$ cat src/rtl/s_mem_arbiter_pkg.sv
// s_mem_pkg
// Shared definitions for the s_memory arbiter: default RAM geometry,
// requester indices for the RC4 phase FSMs and the arbiter state type.
// No ports (package).

package s_mem_pkg;

  localparam int ADDR_W_DEF = 8;
  localparam int DATA_W_DEF = 8;

  localparam int REQ_INIT = 0;
  localparam int REQ_KSA  = 1;
  localparam int REQ_PRGA = 2;

  typedef enum logic {
    ARB_IDLE,
    ARB_LOCKED
  } arb_state_e;

endpackage

$ cat src/rtl/s_mem_arbiter_grant_sel.sv
// s_mem_grant_sel
// Combinational one-hot selector. Scans the request vector starting at
// ptr_i and wrapping around, returning the first asserted request as a
// one-hot grant. Fixed priority is the same search with ptr_i tied to 0.
//
// Ports:
//   req_i  in  NUM_REQ  request vector
//   ptr_i  in  PTR_W    index the search starts from
//   gnt_o  out NUM_REQ  one-hot winner, all zero when no request

module s_mem_grant_sel
  import s_mem_pkg::*;
#(
  parameter int NUM_REQ = 3,
  parameter int PTR_W   = 2
) (
  input  logic [NUM_REQ-1:0] req_i,
  input  logic [PTR_W-1:0]   ptr_i,
  output logic [NUM_REQ-1:0] gnt_o
);

  logic [PTR_W-1:0] idx;
  logic             found;

  // First asserted request in rotated order wins; found blocks later hits.
  always_comb begin
    gnt_o = '0;
    found = 1'b0;
    idx   = '0;
    for (int k = 0; k < NUM_REQ; k++) begin
      idx = PTR_W'((int'(ptr_i) + k) % NUM_REQ);
      if (!found && req_i[idx]) begin
        gnt_o[idx] = 1'b1;
        found      = 1'b1;
      end
    end
  end

endmodule

$ cat src/rtl/s_mem_arbiter.sv
// s_mem_arbiter
// Shares the single-port s_memory RAM between the RC4 phase FSMs
// (init, KSA, PRGA). Each requester has a request/grant port with a
// one-cycle read return, and can lock the RAM across several transfers
// for atomic read-modify-write sequences such as the KSA swap.
//
// Build option: define S_MEM_ARB_RR_EN for round-robin selection;
// otherwise fixed priority with the lowest index winning.
//
// Ports:
//   clk          in   system clock
//   reset        in   asynchronous active-high reset
//   req/we/lock  in   per-requester request, write enable, lock hold
//   addr/wdata   in   packed per-requester address and write data
//   gnt          out  one-hot grant (transfer when req[i] & gnt[i])
//   rvalid       out  one-hot read-return strobe, one cycle after a read
//   rdata        out  shared read data, valid with rvalid
//   mem_address, mem_data, mem_wren  out  to s_memory
//   mem_q        in   from s_memory

module s_mem_arbiter
  import s_mem_pkg::*;
#(
  parameter int ADDR_W  = ADDR_W_DEF,
  parameter int DATA_W  = DATA_W_DEF,
  parameter int NUM_REQ = 3
) (
  input  logic                      clk,
  input  logic                      reset,
  input  logic [NUM_REQ-1:0]        req,
  input  logic [NUM_REQ-1:0]        we,
  input  logic [NUM_REQ-1:0]        lock,
  input  logic [NUM_REQ*ADDR_W-1:0] addr,
  input  logic [NUM_REQ*DATA_W-1:0] wdata,
  output logic [NUM_REQ-1:0]        gnt,
  output logic [NUM_REQ-1:0]        rvalid,
  output logic [DATA_W-1:0]         rdata,
  output logic [ADDR_W-1:0]         mem_address,
  output logic [DATA_W-1:0]         mem_data,
  output logic                      mem_wren,
  input  logic [DATA_W-1:0]         mem_q
);

  localparam int PTR_W = (NUM_REQ > 1) ? $clog2(NUM_REQ) : 1;

  arb_state_e         state_q, state_d;
  logic [PTR_W-1:0]   owner_q, owner_d;
  logic               rdPend_q, rdPend_d;
  logic [PTR_W-1:0]   rdId_q, rdId_d;

  logic [PTR_W-1:0]   selPtr;
  logic [NUM_REQ-1:0] selGnt;
  logic [NUM_REQ-1:0] ownerMask;
  logic [PTR_W-1:0]   win;
  logic               xfer;

  logic [ADDR_W-1:0]  addrArr  [NUM_REQ];
  logic [DATA_W-1:0]  wdataArr [NUM_REQ];

  for (genvar g = 0; g < NUM_REQ; g++) begin : g_unpack
    assign addrArr[g]  = addr[g*ADDR_W +: ADDR_W];
    assign wdataArr[g] = wdata[g*DATA_W +: DATA_W];
  end

`ifdef S_MEM_ARB_RR_EN
  logic [PTR_W-1:0] rrPtr_q, rrPtr_d;
  assign selPtr = rrPtr_q;
`else
  assign selPtr = '0;
`endif

  s_mem_grant_sel #(
    .NUM_REQ (NUM_REQ),
    .PTR_W   (PTR_W)
  ) u_grant_sel (
    .req_i (req),
    .ptr_i (selPtr),
    .gnt_o (selGnt)
  );

  // While locked only the owner can be granted, and only when it requests.
  // Grant is forced low during reset so nothing reaches the RAM.
  always_comb begin
    ownerMask          = '0;
    ownerMask[owner_q] = 1'b1;
    gnt                = '0;
    if (!reset) begin
      if (state_q == ARB_LOCKED) begin
        gnt = req & ownerMask;
      end else begin
        gnt = selGnt;
      end
    end
  end

  always_comb begin
    win = '0;
    for (int i = 0; i < NUM_REQ; i++) begin
      if (gnt[i]) begin
        win = PTR_W'(i);
      end
    end
  end

  assign xfer = |gnt;

  // Memory mux, read tracking and lock FSM next state.
  always_comb begin
    state_d     = state_q;
    owner_d     = owner_q;
    rdPend_d    = 1'b0;
    rdId_d      = rdId_q;
    mem_address = '0;
    mem_data    = '0;
    mem_wren    = 1'b0;

    if (xfer) begin
      mem_address = addrArr[win];
      mem_data    = wdataArr[win];
      mem_wren    = we[win];
      rdPend_d    = ~we[win];
      rdId_d      = win;
    end

    case (state_q)
      ARB_IDLE: begin
        if (xfer && lock[win]) begin
          state_d = ARB_LOCKED;
          owner_d = win;
        end
      end
      ARB_LOCKED: begin
        // Released by the owner's last transfer or by an idle owner dropping
        // lock; both reduce to lock[owner] going low.
        if (!lock[owner_q]) begin
          state_d = ARB_IDLE;
        end
      end
      default: state_d = ARB_IDLE;
    endcase
  end

`ifdef S_MEM_ARB_RR_EN
  // Pointer moves past the winner only for transfers granted from IDLE.
  always_comb begin
    rrPtr_d = rrPtr_q;
    if (state_q == ARB_IDLE && xfer) begin
      rrPtr_d = (int'(win) == NUM_REQ - 1) ? '0 : win + 1'b1;
    end
  end

  always_ff @(posedge clk or posedge reset) begin
    if (reset) begin
      rrPtr_q <= '0;
    end else begin
      rrPtr_q <= rrPtr_d;
    end
  end
`endif

  // Read return: strobe the requester that read last cycle with RAM output.
  always_comb begin
    rvalid = '0;
    rdata  = '0;
    if (rdPend_q) begin
      rvalid[rdId_q] = 1'b1;
      rdata          = mem_q;
    end
  end

  always_ff @(posedge clk or posedge reset) begin
    if (reset) begin
      state_q  <= ARB_IDLE;
      owner_q  <= '0;
      rdPend_q <= 1'b0;
      rdId_q   <= '0;
    end else begin
      state_q  <= state_d;
      owner_q  <= owner_d;
      rdPend_q <= rdPend_d;
      rdId_q   <= rdId_d;
    end
  end

endmodule
$ cat config.mk
export PLATFORM = asap7
export DESIGN_NAME = s_mem_arbiter
export DESIGN_NICKNAME = d
export VERILOG_FILES = /design/src/rtl/s_mem_arbiter_pkg.sv /design/src/rtl/s_mem_arbiter_grant_sel.sv /design/src/rtl/s_mem_arbiter.sv
export SDC_FILE = /design/constraint.sdc
export NUM_CORES = 1
export LEC_CHECK = 0
export ABC_AREA = 1
export BUFFER_PORTS_ARGS = -buffer_cell BUFx2_ASAP7_75t_R
export CORE_AREA = 1 1 8.4 8.6
export CORNER = TC
export DETAILED_ROUTE_END_ITERATION = 7
export DIE_AREA = 0 0 9.4 9.6
export GPL_TIMING_DRIVEN = 0
export PLACE_DENSITY = 0.75
export SETUP_SLACK_MARGIN = 30.0
export SLEW_MARGIN = 15
export SYNTH_ARGS = -nofsm -noshare
export SYNTH_HDL_FRONTEND = slang
export SYNTH_HIERARCHICAL = 1
export SYNTH_MINIMUM_KEEP_SIZE = 0
export SYNTH_SLANG_ARGS = --single-unit
$ cat constraint.sdc
# times in ps, capacitances in fF
create_clock -name clk -period 390 [get_ports clk]
set_clock_uncertainty 20 [all_clocks]
set_input_delay 78 -clock clk [delete_from_list [all_inputs] [get_ports clk]]
set_output_delay 78 -clock clk [all_outputs]
set_load 5 [all_outputs]
==> results_dict.tcl, run 1 <==
set metrics [dict create \
    status "complete, but fails checks" \
    violations "negative setup slack" \
    cts_buffer_depth 2 \
    layout.nets 392 \
    overflow 0 \
    min_period_ps 434 \
    clock_latency_ps 36 \
    drcViolationCount 0 \
    synthCells 188 \
    core-area_um2 53.5 \
    drt_iter0_markers 4 \
    rows 27 \
    pre_cts_slack_ps -79.1 \
    ys_seq_area_frac 0.107 \
    async_flop_share 1.00 \
    syn_area_per_cell_um2 0.113 \
    finalInstanceArea_um2 34.9 \
    synth_area_leader_cell "OAI21x1" \
    path_max_fanout 5 \
    syn_area_um2 21.3 \
    antenna_left 0 \
    cts_buffers 3 \
    multi_input_area_um2 16.1 \
    synth_common_cells "OAI21x1 (29), AOI21x1 (25), NAND2x1 (22)" \
    cp_common_cell "AOI21x1" \
    crit_slowest_cell "OR5x1" \
    period_share 1.11 \
    maxCapViolCount 0 \
    cts_hold_buffers 0 \
    place_hpwl_um 478 \
    synth_seq_cells 6 \
    first_pass_iters 3 \
    finalWorstSetupSlack_ps -44.2 \
    grt_max_degree 12 \
    highest-signal-layer "M5" \
    start_util 0.398 \
    hold_class "in2async" \
    cts-root-buf "BUFx2" \
    cpPeakStageDelay_ps 54 \
    gp_congestion 0.512 \
    critical_path.startpoint "req[0]" \
    area_growth_pct 63.7 \
    synthTopCellsByArea "OAI21x1 (16%), AOI21x1 (14%), DFFASRHQNx1 (11%), NAND2x1 (9.0%), NAND3x1 (6.8%)" \
    wl_um 620 \
    ir_drop_mv 2.50 \
    die_area_um2 90.2 \
    grt_usage 0.0843 \
    rsz0062_at_grt "true" \
    powerDensity_nw_per_um2 10100 \
    crit_required_ps 292 \
    path_delay_family "simple AND/OR/NAND/NOR gates" \
    antenna_cells 0 \
    dr_total_vias 2212 \
    slew_violations 0 \
    place_area_um2 30.4 \
    synth_cell_type_count 32 \
    wl_m4_um 68 \
    cts_tree "built" \
    final_util 0.651 \
    cp_cell_sequence "BUFx12f -> OR5x1 -> NAND2x2 -> NAND2x2 -> INVx2 -> AOI21x1 -> AOI21x1 -> NOR2x2 -> INVx3 -> BUFx6f -> OAI21x1 -> AOI21x1 -> BUFx3" \
    vias_per_cell 5.87 \
    wl_m3_um 297 \
    yosys.cell_count.top_type "OAI21x1" \
    p_int_mw 0.163 \
    grt_pass1_wl_um 979 \
    yosys_warnings 33 \
    arrival_ps 336 \
    boundaryPins 98 \
    startpoint_type "primary input" \
    grt_pass1_vias 2155 \
    cellLeakagePower_nw 34.2 \
    drt-m2-wl_um 221 \
    switching_power_mw 0.188 \
    setup_viol 18 \
    worstMarginPinSlew_ps 62.9 \
    rr_startpoint "owner_q[0]" \
    power_mw 0.350 \
    seqCellArea_um2 2.27 \
    wl_per_cell_um 1.64 \
    drive_gt1_frac 0.542 \
    yosysTopAreaCellShare 0.159 \
    die_w_um 9.40 \
    crit_buf_inv 5 \
    p_sw_frac 0.535 \
    portBuffers 97 \
    cts_num_sinks 6 \
    hold_viol_final 0 \
    htree_levels 1 \
    die_h_um 9.60 \
    nFillCells 298 \
    fmax_mhz 2300 \
    clk_pin_slew_ps 12 \
    crit_type "in2out" \
    p_seq_frac 0.090 \
    timing.slew.headroom 0.803 \
    clock_power_share 0.040 \
    comb_power_share 0.869 \
    ys.flop_type "DFFASRHQNx1" \
    endpoint_kind "primary output" \
]
per-stage QoR:
step	cells	setup TNS [ps]	hold slack, ps
6_report	377	-712	35.2
5_1_grt	377	-870	35.7
4_1_cts	370	-645	34.8
3_5_place_dp	345	-1223	55.5
3_3_place_gp	345	-1187	55.1
2_1_floorplan	194	-158	49.0
sequential cells by signal, summed over array words and instances (netlist names):
name / count
owner_q: 2
rdPend_q: 1
rdId_q: 2
state_q: 1
per-layer routing:
| metal | vias up | GRT usage |
|---|---|---|
| M5 | 0 | 0.0253 |
| M4 | 43 | 0.0251 |
| M3 | 138 | 0.175 |
| M2 | 1128 | 0.181 |
| M6 | 0 | 0 |
| M1 | 903 | - |
| M7 | - | 0 |
worst register-to-register path, stage by stage (launching register included):
cell and delay (ps):
DFFASRHQNx1 77, BUFx3 30, NAND2x1 15, OAI21x1 19, BUFx3 25, OAI21x1 16, BUFx6f 24, BUFx4f 20
AOI21x1 15, OAI21x1 20, NOR2x1 21, NOR2x1 14
final cells by class:
| class | instances | share of cell area |
|---|---|---|
| Tie cell | 8 | 0.0100 |
| Multi-Input combinational cell | 143 | 0.461 |
| Inverter | 24 | 0.0456 |
| Buffer | 13 | 0.0544 |
| Clock buffer | 3 | 0.00627 |
| Timing Repair inverter | 2 | 0.00502 |
| Sequential cell | 6 | 0.0652 |
| Tap cell | 54 | 0.0452 |
| Timing Repair Buffer | 124 | 0.307 |
cell usage in the layout (no fill, tap or decap), drive strengths merged:
cell type and n:
NOR2 10, OA21 1, OR3 1, AND4 1, NAND3 9, DFFASRHQN 6
AND5 1, OR5 2, AOI22 7, NAND2 26, AOI221 1, INV 26
OAI21 29, AND2 9, TIEHI 6, AO21 12, BUF 140, TIELO 2
AND3 6, OA31 1, AOI21 25, OR4 1, NOR3 1
final timing paths:
path / to / slack, ps / depth (start not counted)
setup / recovery: mem_address[0] / -44 / 13
hold / removal: rdPend_q / 35 / 2
setup reg to reg: owner_q[0] / 57 / 11
hold reg to reg: state_q / 56 / 2
max in group asynchronous: owner_q[0] / 297 / 2
min in group clk: state_q / 50 / 3
kinds of logic after synthesis:
family,share of synthesized area
buffers and inverters,0.143
AO/OA/AOI/OAI,0.418
other,0.00411
flip-flops,0.107
AND/OR/NAND/NOR,0.329
timing repair:
action                     CTS  global route
pin swaps                   10            22
resized for setup           48            16
gates cloned                 3             1
setup endpoints to repair   19            22
setup buffers               19             6
power by group through the flow:
stage,Sequential (mW),Combinational (mW),Clock (mW)
after global routing,0.0319,0.316,0.0150
after CTS,0.0320,0.288,0.0143
final,0.0317,0.305,0.0141
after detailed placement,0.0322,0.256,0
after global placement,0.0320,0.254,0
after floorplan,0.0316,0.201,0
(Power assumes the default switching activity.)
==> inputs of run 2 (changes only) <==
--- a/config.mk
+++ b/config.mk
@@ -7,12 +7,12 @@
 export LEC_CHECK = 0
 export ABC_AREA = 1
 export BUFFER_PORTS_ARGS = -buffer_cell BUFx2_ASAP7_75t_R
-export CORE_AREA = 1 1 8.4 8.6
+export CORE_AREA = 1 1 8.3 8.5
 export CORNER = TC
 export DETAILED_ROUTE_END_ITERATION = 7
-export DIE_AREA = 0 0 9.4 9.6
+export DIE_AREA = 0 0 9.3 9.5
 export GPL_TIMING_DRIVEN = 0
-export PLACE_DENSITY = 0.75
+export PLACE_DENSITY = 0.77
 export SETUP_SLACK_MARGIN = 30.0
 export SLEW_MARGIN = 15
 export SYNTH_ARGS = -nofsm -noshare
==> run 2 against run 1 <==
  * The run still ends with negative setup slack unresolved
  * Sequential cell count is the same
  * Clock power barely moved
  * Critical endpoint is now mem_data[0]
  * Critical path type unchanged
  * Critical path depth is the same
  * Largest power group unchanged
==> results_dict.tcl, run 2 (synthesis results as in run 1) <==
set metrics [dict create \
    crit_required_ps 292 \
    maxCapViolCount 0 \
    wl_um 595 \
    hold_viol_final 0 \
    slew_violations 0 \
    rsz0062_at_grt "true" \
    final_common_cell "BUFx2" \
    vias_per_cell 5.85 \
    cp_common_cell "AOI21x1" \
    nFillCells 303 \
    start_util 0.404 \
    worstMarginPinSlew_ps 90.9 \
    ir_drop_mv 2.28 \
    overflow 0 \
    cts_tree "built" \
    antenna_left 0 \
    cts_num_sinks 6 \
    cp_cell_sequence "BUFx12f -> OR5x1 -> NAND2x2 -> NAND2x2 -> INVx2 -> AOI21x1 -> AOI21x1 -> NOR2x2 -> INVx3 -> BUFx6f -> OAI21x1 -> AOI21x1 -> BUFx3" \
    grt_pass1_wl_um 967 \
    startpoint_type "primary input" \
    drt-m2-wl_um 215 \
    pre_cts_slack_ps -80.1 \
    portBuffers 97 \
    htree_levels 1 \
    place_hpwl_um 477 \
    core-area_um2 52.8 \
    multi_input_area_um2 16.1 \
    grt_pass1_vias 2130 \
    wl_m4_um 66 \
    clk_pin_slew_ps 12 \
    die_area_um2 88.4 \
    clock_latency_ps 36 \
    critical_path_depth 13 \
    path_max_fanout 5 \
    powerDensity_nw_per_um2 10000 \
    violations "negative setup slack" \
    cts_buffer_depth 2 \
    wl_m3_um 261 \
    grt_max_degree 12 \
    grt_usage 0.0842 \
    wl_per_cell_um 1.61 \
    r2r_cells 9 \
    drt_iter0_markers 14 \
    seqCellArea_um2 2.27 \
    drcViolationCount 0 \
    endpoint_kind "primary output" \
    crit_type "in2out" \
    die_w_um 9.30 \
    arrival_ps 334 \
    status "complete, but fails checks" \
    cts_buffers 3 \
    cellLeakagePower_nw 32.6 \
    dr_total_vias 2163 \
    area_growth_pct 59.8 \
    layout.nets 385 \
    finalInstanceArea_um2 34.0 \
    finalWorstSetupSlack_ps -41.9 \
    timing.slew.headroom 0.716 \
    min_period_ps 432 \
    drive_gt1_frac 0.532 \
    fmax_mhz 2320 \
    place_area_um2 30.4 \
    setup_viol 18 \
    antenna_cells 0 \
    period_share 1.11 \
    path_delay_family "simple AND/OR/NAND/NOR gates" \
    die_h_um 9.50 \
    crit_buf_inv 5 \
    gp_congestion 0.508 \
    mostFrequentLayoutCells "BUFx2 (80), BUFx3 (37), OAI21x1 (29)" \
    cts_hold_buffers 0 \
    rows 27 \
    cts-root-buf "BUFx2" \
    boundaryPins 98 \
    crit_slowest_cell "OR5x1" \
    first_pass_iters 3 \
    cpPeakStageDelay_ps 53 \
    reg_top3 "owner_q: 2 flops, rdId_q: 2 flops" \
    hold_class "in2async" \
]
[run 2: cell types whose count changed in the layout (fill, tap and decap cells not counted)]
cell,before,now
BUFx3,39,37
INVx3,7,5
BUFx6f,14,11
INVx2,4,5
INVx4,1,2
INVx5,2,1
BUFx4f,2,1
[run 2: path summary, 6_finish.rpt]
check | from | to | slack (ps)
min | reset | owner_q[0] | 35
min in group clk | we[1] | rdPend_q | 49
max reg2reg | owner_q[0] | owner_q[1] | 59
min reg2reg | state_q | state_q | 59
max | req[0] | mem_data[0] | -42
max in group asynchronous | reset | owner_q[1] | 297
[run 2: metal layers]
layer | up-vias | share of wire | track usage
M7 | - | 0 | 0
M6 | 0 | 0 | 0
M5 | 0 | 0.087 | 0.0471
M4 | 48 | 0.11 | 0.0207
M3 | 135 | 0.44 | 0.155
M2 | 1091 | 0.36 | 0.189
M1 | 889 | - | -
[run 2: report_power, final]
part	total, mW	internal [mW]	leakage [nW]	switching [mW]
Clock	0.0143	0.00779	0.205	0.00648
Combinational	0.296	0.124	31.4	0.172
Sequential	0.0320	0.0257	0.963	0.00625
[run 2: area by class of cell]
type | instances | area share
timing repair buffer | 118 | 0.294
multi-input combinational | 143 | 0.472
timing repair inverter | 1 | 0.00214
tie | 8 | 0.0103
inverter | 24 | 0.0467
buffer | 13 | 0.0548
clock buffer | 3 | 0.00643
tap | 54 | 0.0463
sequential | 6 | 0.0668
[run 2: worst register-to-register path, delay by kind of cell (launching register included)]
| family | cells | stage delay (ps) |
|---|---|---|
| AO/OA/AOI/OAI | 2 | 52 |
| AND/OR/NAND/NOR | 4 | 93 |
| flip-flops | 1 | 77 |
| buffers and inverters | 3 | 71 |
[run 2: what timing repair did]
item	4_1_cts	5_1_grt
pin swaps	12	5
setup buffers	17	1
resized for setup	55	2
cloned	4	0
endpoints found under the setup margin	19	19
[run 2: through the flow]
step	hold slack (ps)	TNS [ps]	utilization	total power [mW]	std cells
floorplan	49.0	-158	-	0.233	194
global placement	55.3	-1171	0.577	0.286	345
detailed placement	58.3	-1214	0.577	0.287	345
CTS	35.1	-597	0.642	0.339	369
global route	35.3	-841	0.645	0.355	370
finish	34.9	-659	0.645	0.342	370
==> inputs of run 3 (changes only) <==
--- a/config.mk
+++ b/config.mk
@@ -6,7 +6,8 @@
 export NUM_CORES = 1
 export LEC_CHECK = 0
 export ABC_AREA = 1
-export BUFFER_PORTS_ARGS = -buffer_cell BUFx2_ASAP7_75t_R
+export BUFFER_PORTS_ARGS = -buffer_cell BUFx4_ASAP7_75t_R
+export CAP_MARGIN = 20
 export CORE_AREA = 1 1 8.3 8.5
 export CORNER = TC
 export DETAILED_ROUTE_END_ITERATION = 7
==> run 3 against run 2 <==
  * The flow still finishes with violations (negative setup slack)
  * Die area is the same
  * Largest cell class unchanged
  * Clock-buffer cell count is the same
  * Cell count grew 0.54%
  * Utilization grew 7.0 points
  * Routed wire length grew 3.9%
  * Sequential share of layout area shrank 0.66 points
  * Critical path depth is the same
  * Via count grew 3.1%
  * Non-clock buffer count grew 2
  * First-iteration DRC count grew 86%
  * Worst hold slack gained 6.9 ps
==> results_dict.tcl, run 3 (synthesis results as in run 1) <==
set metrics [dict create \
    cts_num_sinks 6 \
    htree_levels 1 \
    place_hpwl_um 484 \
    cellLeakagePower_nw 40.5 \
    grt_max_degree 12 \
    grt_usage 0.0881 \
    reg_top3 "owner_q: 2 flops, rdId_q: 2 flops" \
    crit_required_ps 292 \
    endpoint_kind "primary output" \
    power_mw 0.382 \
    clock_latency_ps 35 \
    grt_pass1_vias 2076 \
    timing.slew.headroom 0.814 \
    mostFrequentLayoutCells "BUFx4 (75), BUFx6f (31), OAI21x1 (29)" \
    antenna_cells 0 \
    finalWorstSetupSlack_ps -41.1 \
    maxCapViolCount 0 \
    fin_cells 372 \
    crit_type "in2out" \
    area_growth_pct 77.1 \
    final_common_cell "BUFx4" \
    arrival_ps 333 \
    dr_total_vias 2229 \
    rows 27 \
    drt_iter0_markers 26 \
    wl_per_cell_um 1.66 \
    period_share 1.11 \
    ir_drop_mv 2.62 \
    wl_um 618 \
    first_pass_iters 2 \
    rsz0062_at_grt "true" \
    clk_pin_slew_ps 12 \
    overflow 0 \
    startpoint_type "primary input" \
    cts_buffer_depth 2 \
    drcViolationCount 0 \
    slew_violations 0 \
    path_max_fanout 5 \
    drive_gt1_frac 0.535 \
    fmax_mhz 2320 \
    pre_cts_slack_ps -79.2 \
    setup_viol 18 \
    grt_pass1_wl_um 1010 \
    cts_buffers 3 \
    violations "negative setup slack" \
    gp_congestion 0.520 \
    status "complete, but fails checks" \
    vias_per_cell 5.99 \
    portBuffers 97 \
    die_h_um 9.50 \
    hold_class "in2async" \
    cts-root-buf "BUFx2" \
    min_period_ps 431 \
    antenna_left 0 \
    die_area_um2 88.4 \
    powerDensity_nw_per_um2 10100 \
    core-area_um2 52.8 \
    r2r_cells 9 \
    die_w_um 9.30 \
    r2r_slack_ps 79 \
    worstMarginPinSlew_ps 59.4 \
    hold_viol_final 0 \
    boundaryPins 98 \
    nFillCells 265 \
    final_util 0.715 \
    layout.nets 387 \
    cts_hold_buffers 0 \
    start_util 0.404 \
    placed_cells 345 \
    cts_tree "built" \
]
run 3: final timing paths:
| check | end | from |
|---|---|---|
| worst max-delay path | mem_data[6] | req[0] |
| min in group clk | rdPend_q | we[1] |
| worst min register to register | state_q | state_q |
| worst min-delay path | rdId_q[0] | reset |
| worst max register to register | owner_q[1] | owner_q[0] |
| max in group asynchronous | owner_q[0] | reset |
run 3: final cells by class:
class                      count  area (µm²)  area share
multi-input combinational    143        16.1       0.426
timing repair buffer         120        13.5       0.358
sequential                     6        2.27      0.0603
buffer                        13        2.04      0.0541
inverter                      24        1.60      0.0425
tap                           54        1.57      0.0417
tie                            8       0.350     0.00927
clock buffer                   3       0.219     0.00580
timing repair inverter         1       0.102     0.00270
run 3: routing by layer:
layer,share of wire,routed length [µm],GRT usage,vias to the layer above
M7,0,0,0,-
M5,0.065,40,0.0343,0
M3,0.45,277,0.169,171
M4,0.11,71,0.0257,46
M1,-,-,-,893
M6,0,0,0,0
M2,0.37,228,0.199,1119
run 3: stage by stage:
stage	hold WS [ps]	instance area [µm²]	TNS, ps
3_5_place_dp	56.8	33.2	-1226
5_1_grt	40.9	37.7	-829
3_3_place_gp	55.4	33.2	-1228
2_1_floorplan	49.0	21.8	-158
4_1_cts	41.9	37.3	-591
6_report	41.8	37.7	-633
run 3: worst max-delay path: stages:
cell     delay (ps)
BUFx12f          14
OR5x1            52
NAND2x2          16
NAND2x2          12
INVx2             9
AOI21x1          17
AOI21x1          25
NOR2x2           19
INVx3            14
BUFx6f           22
OAI21x1          13
AOI21x1          16
BUFx6f           22
run 3: repair_timing:
action	4_1_cts	5_1_grt
gates resized for setup	70	1
setup endpoints to repair	19	19
pin swaps	10	7
hold endpoints to repair	0	0
setup buffers	16	4
gates cloned	4	0
run 3: where the power goes:
group | switching, mW | leakage [nW] | internal [mW] | total (mW)
combinational | 0.181 | 39.3 | 0.157 | 0.338
sequential | 0.00491 | 0.963 | 0.0257 | 0.0307
clock | 0.00609 | 0.205 | 0.00778 | 0.0139
total | 0.192 | 40.5 | 0.191 | 0.382
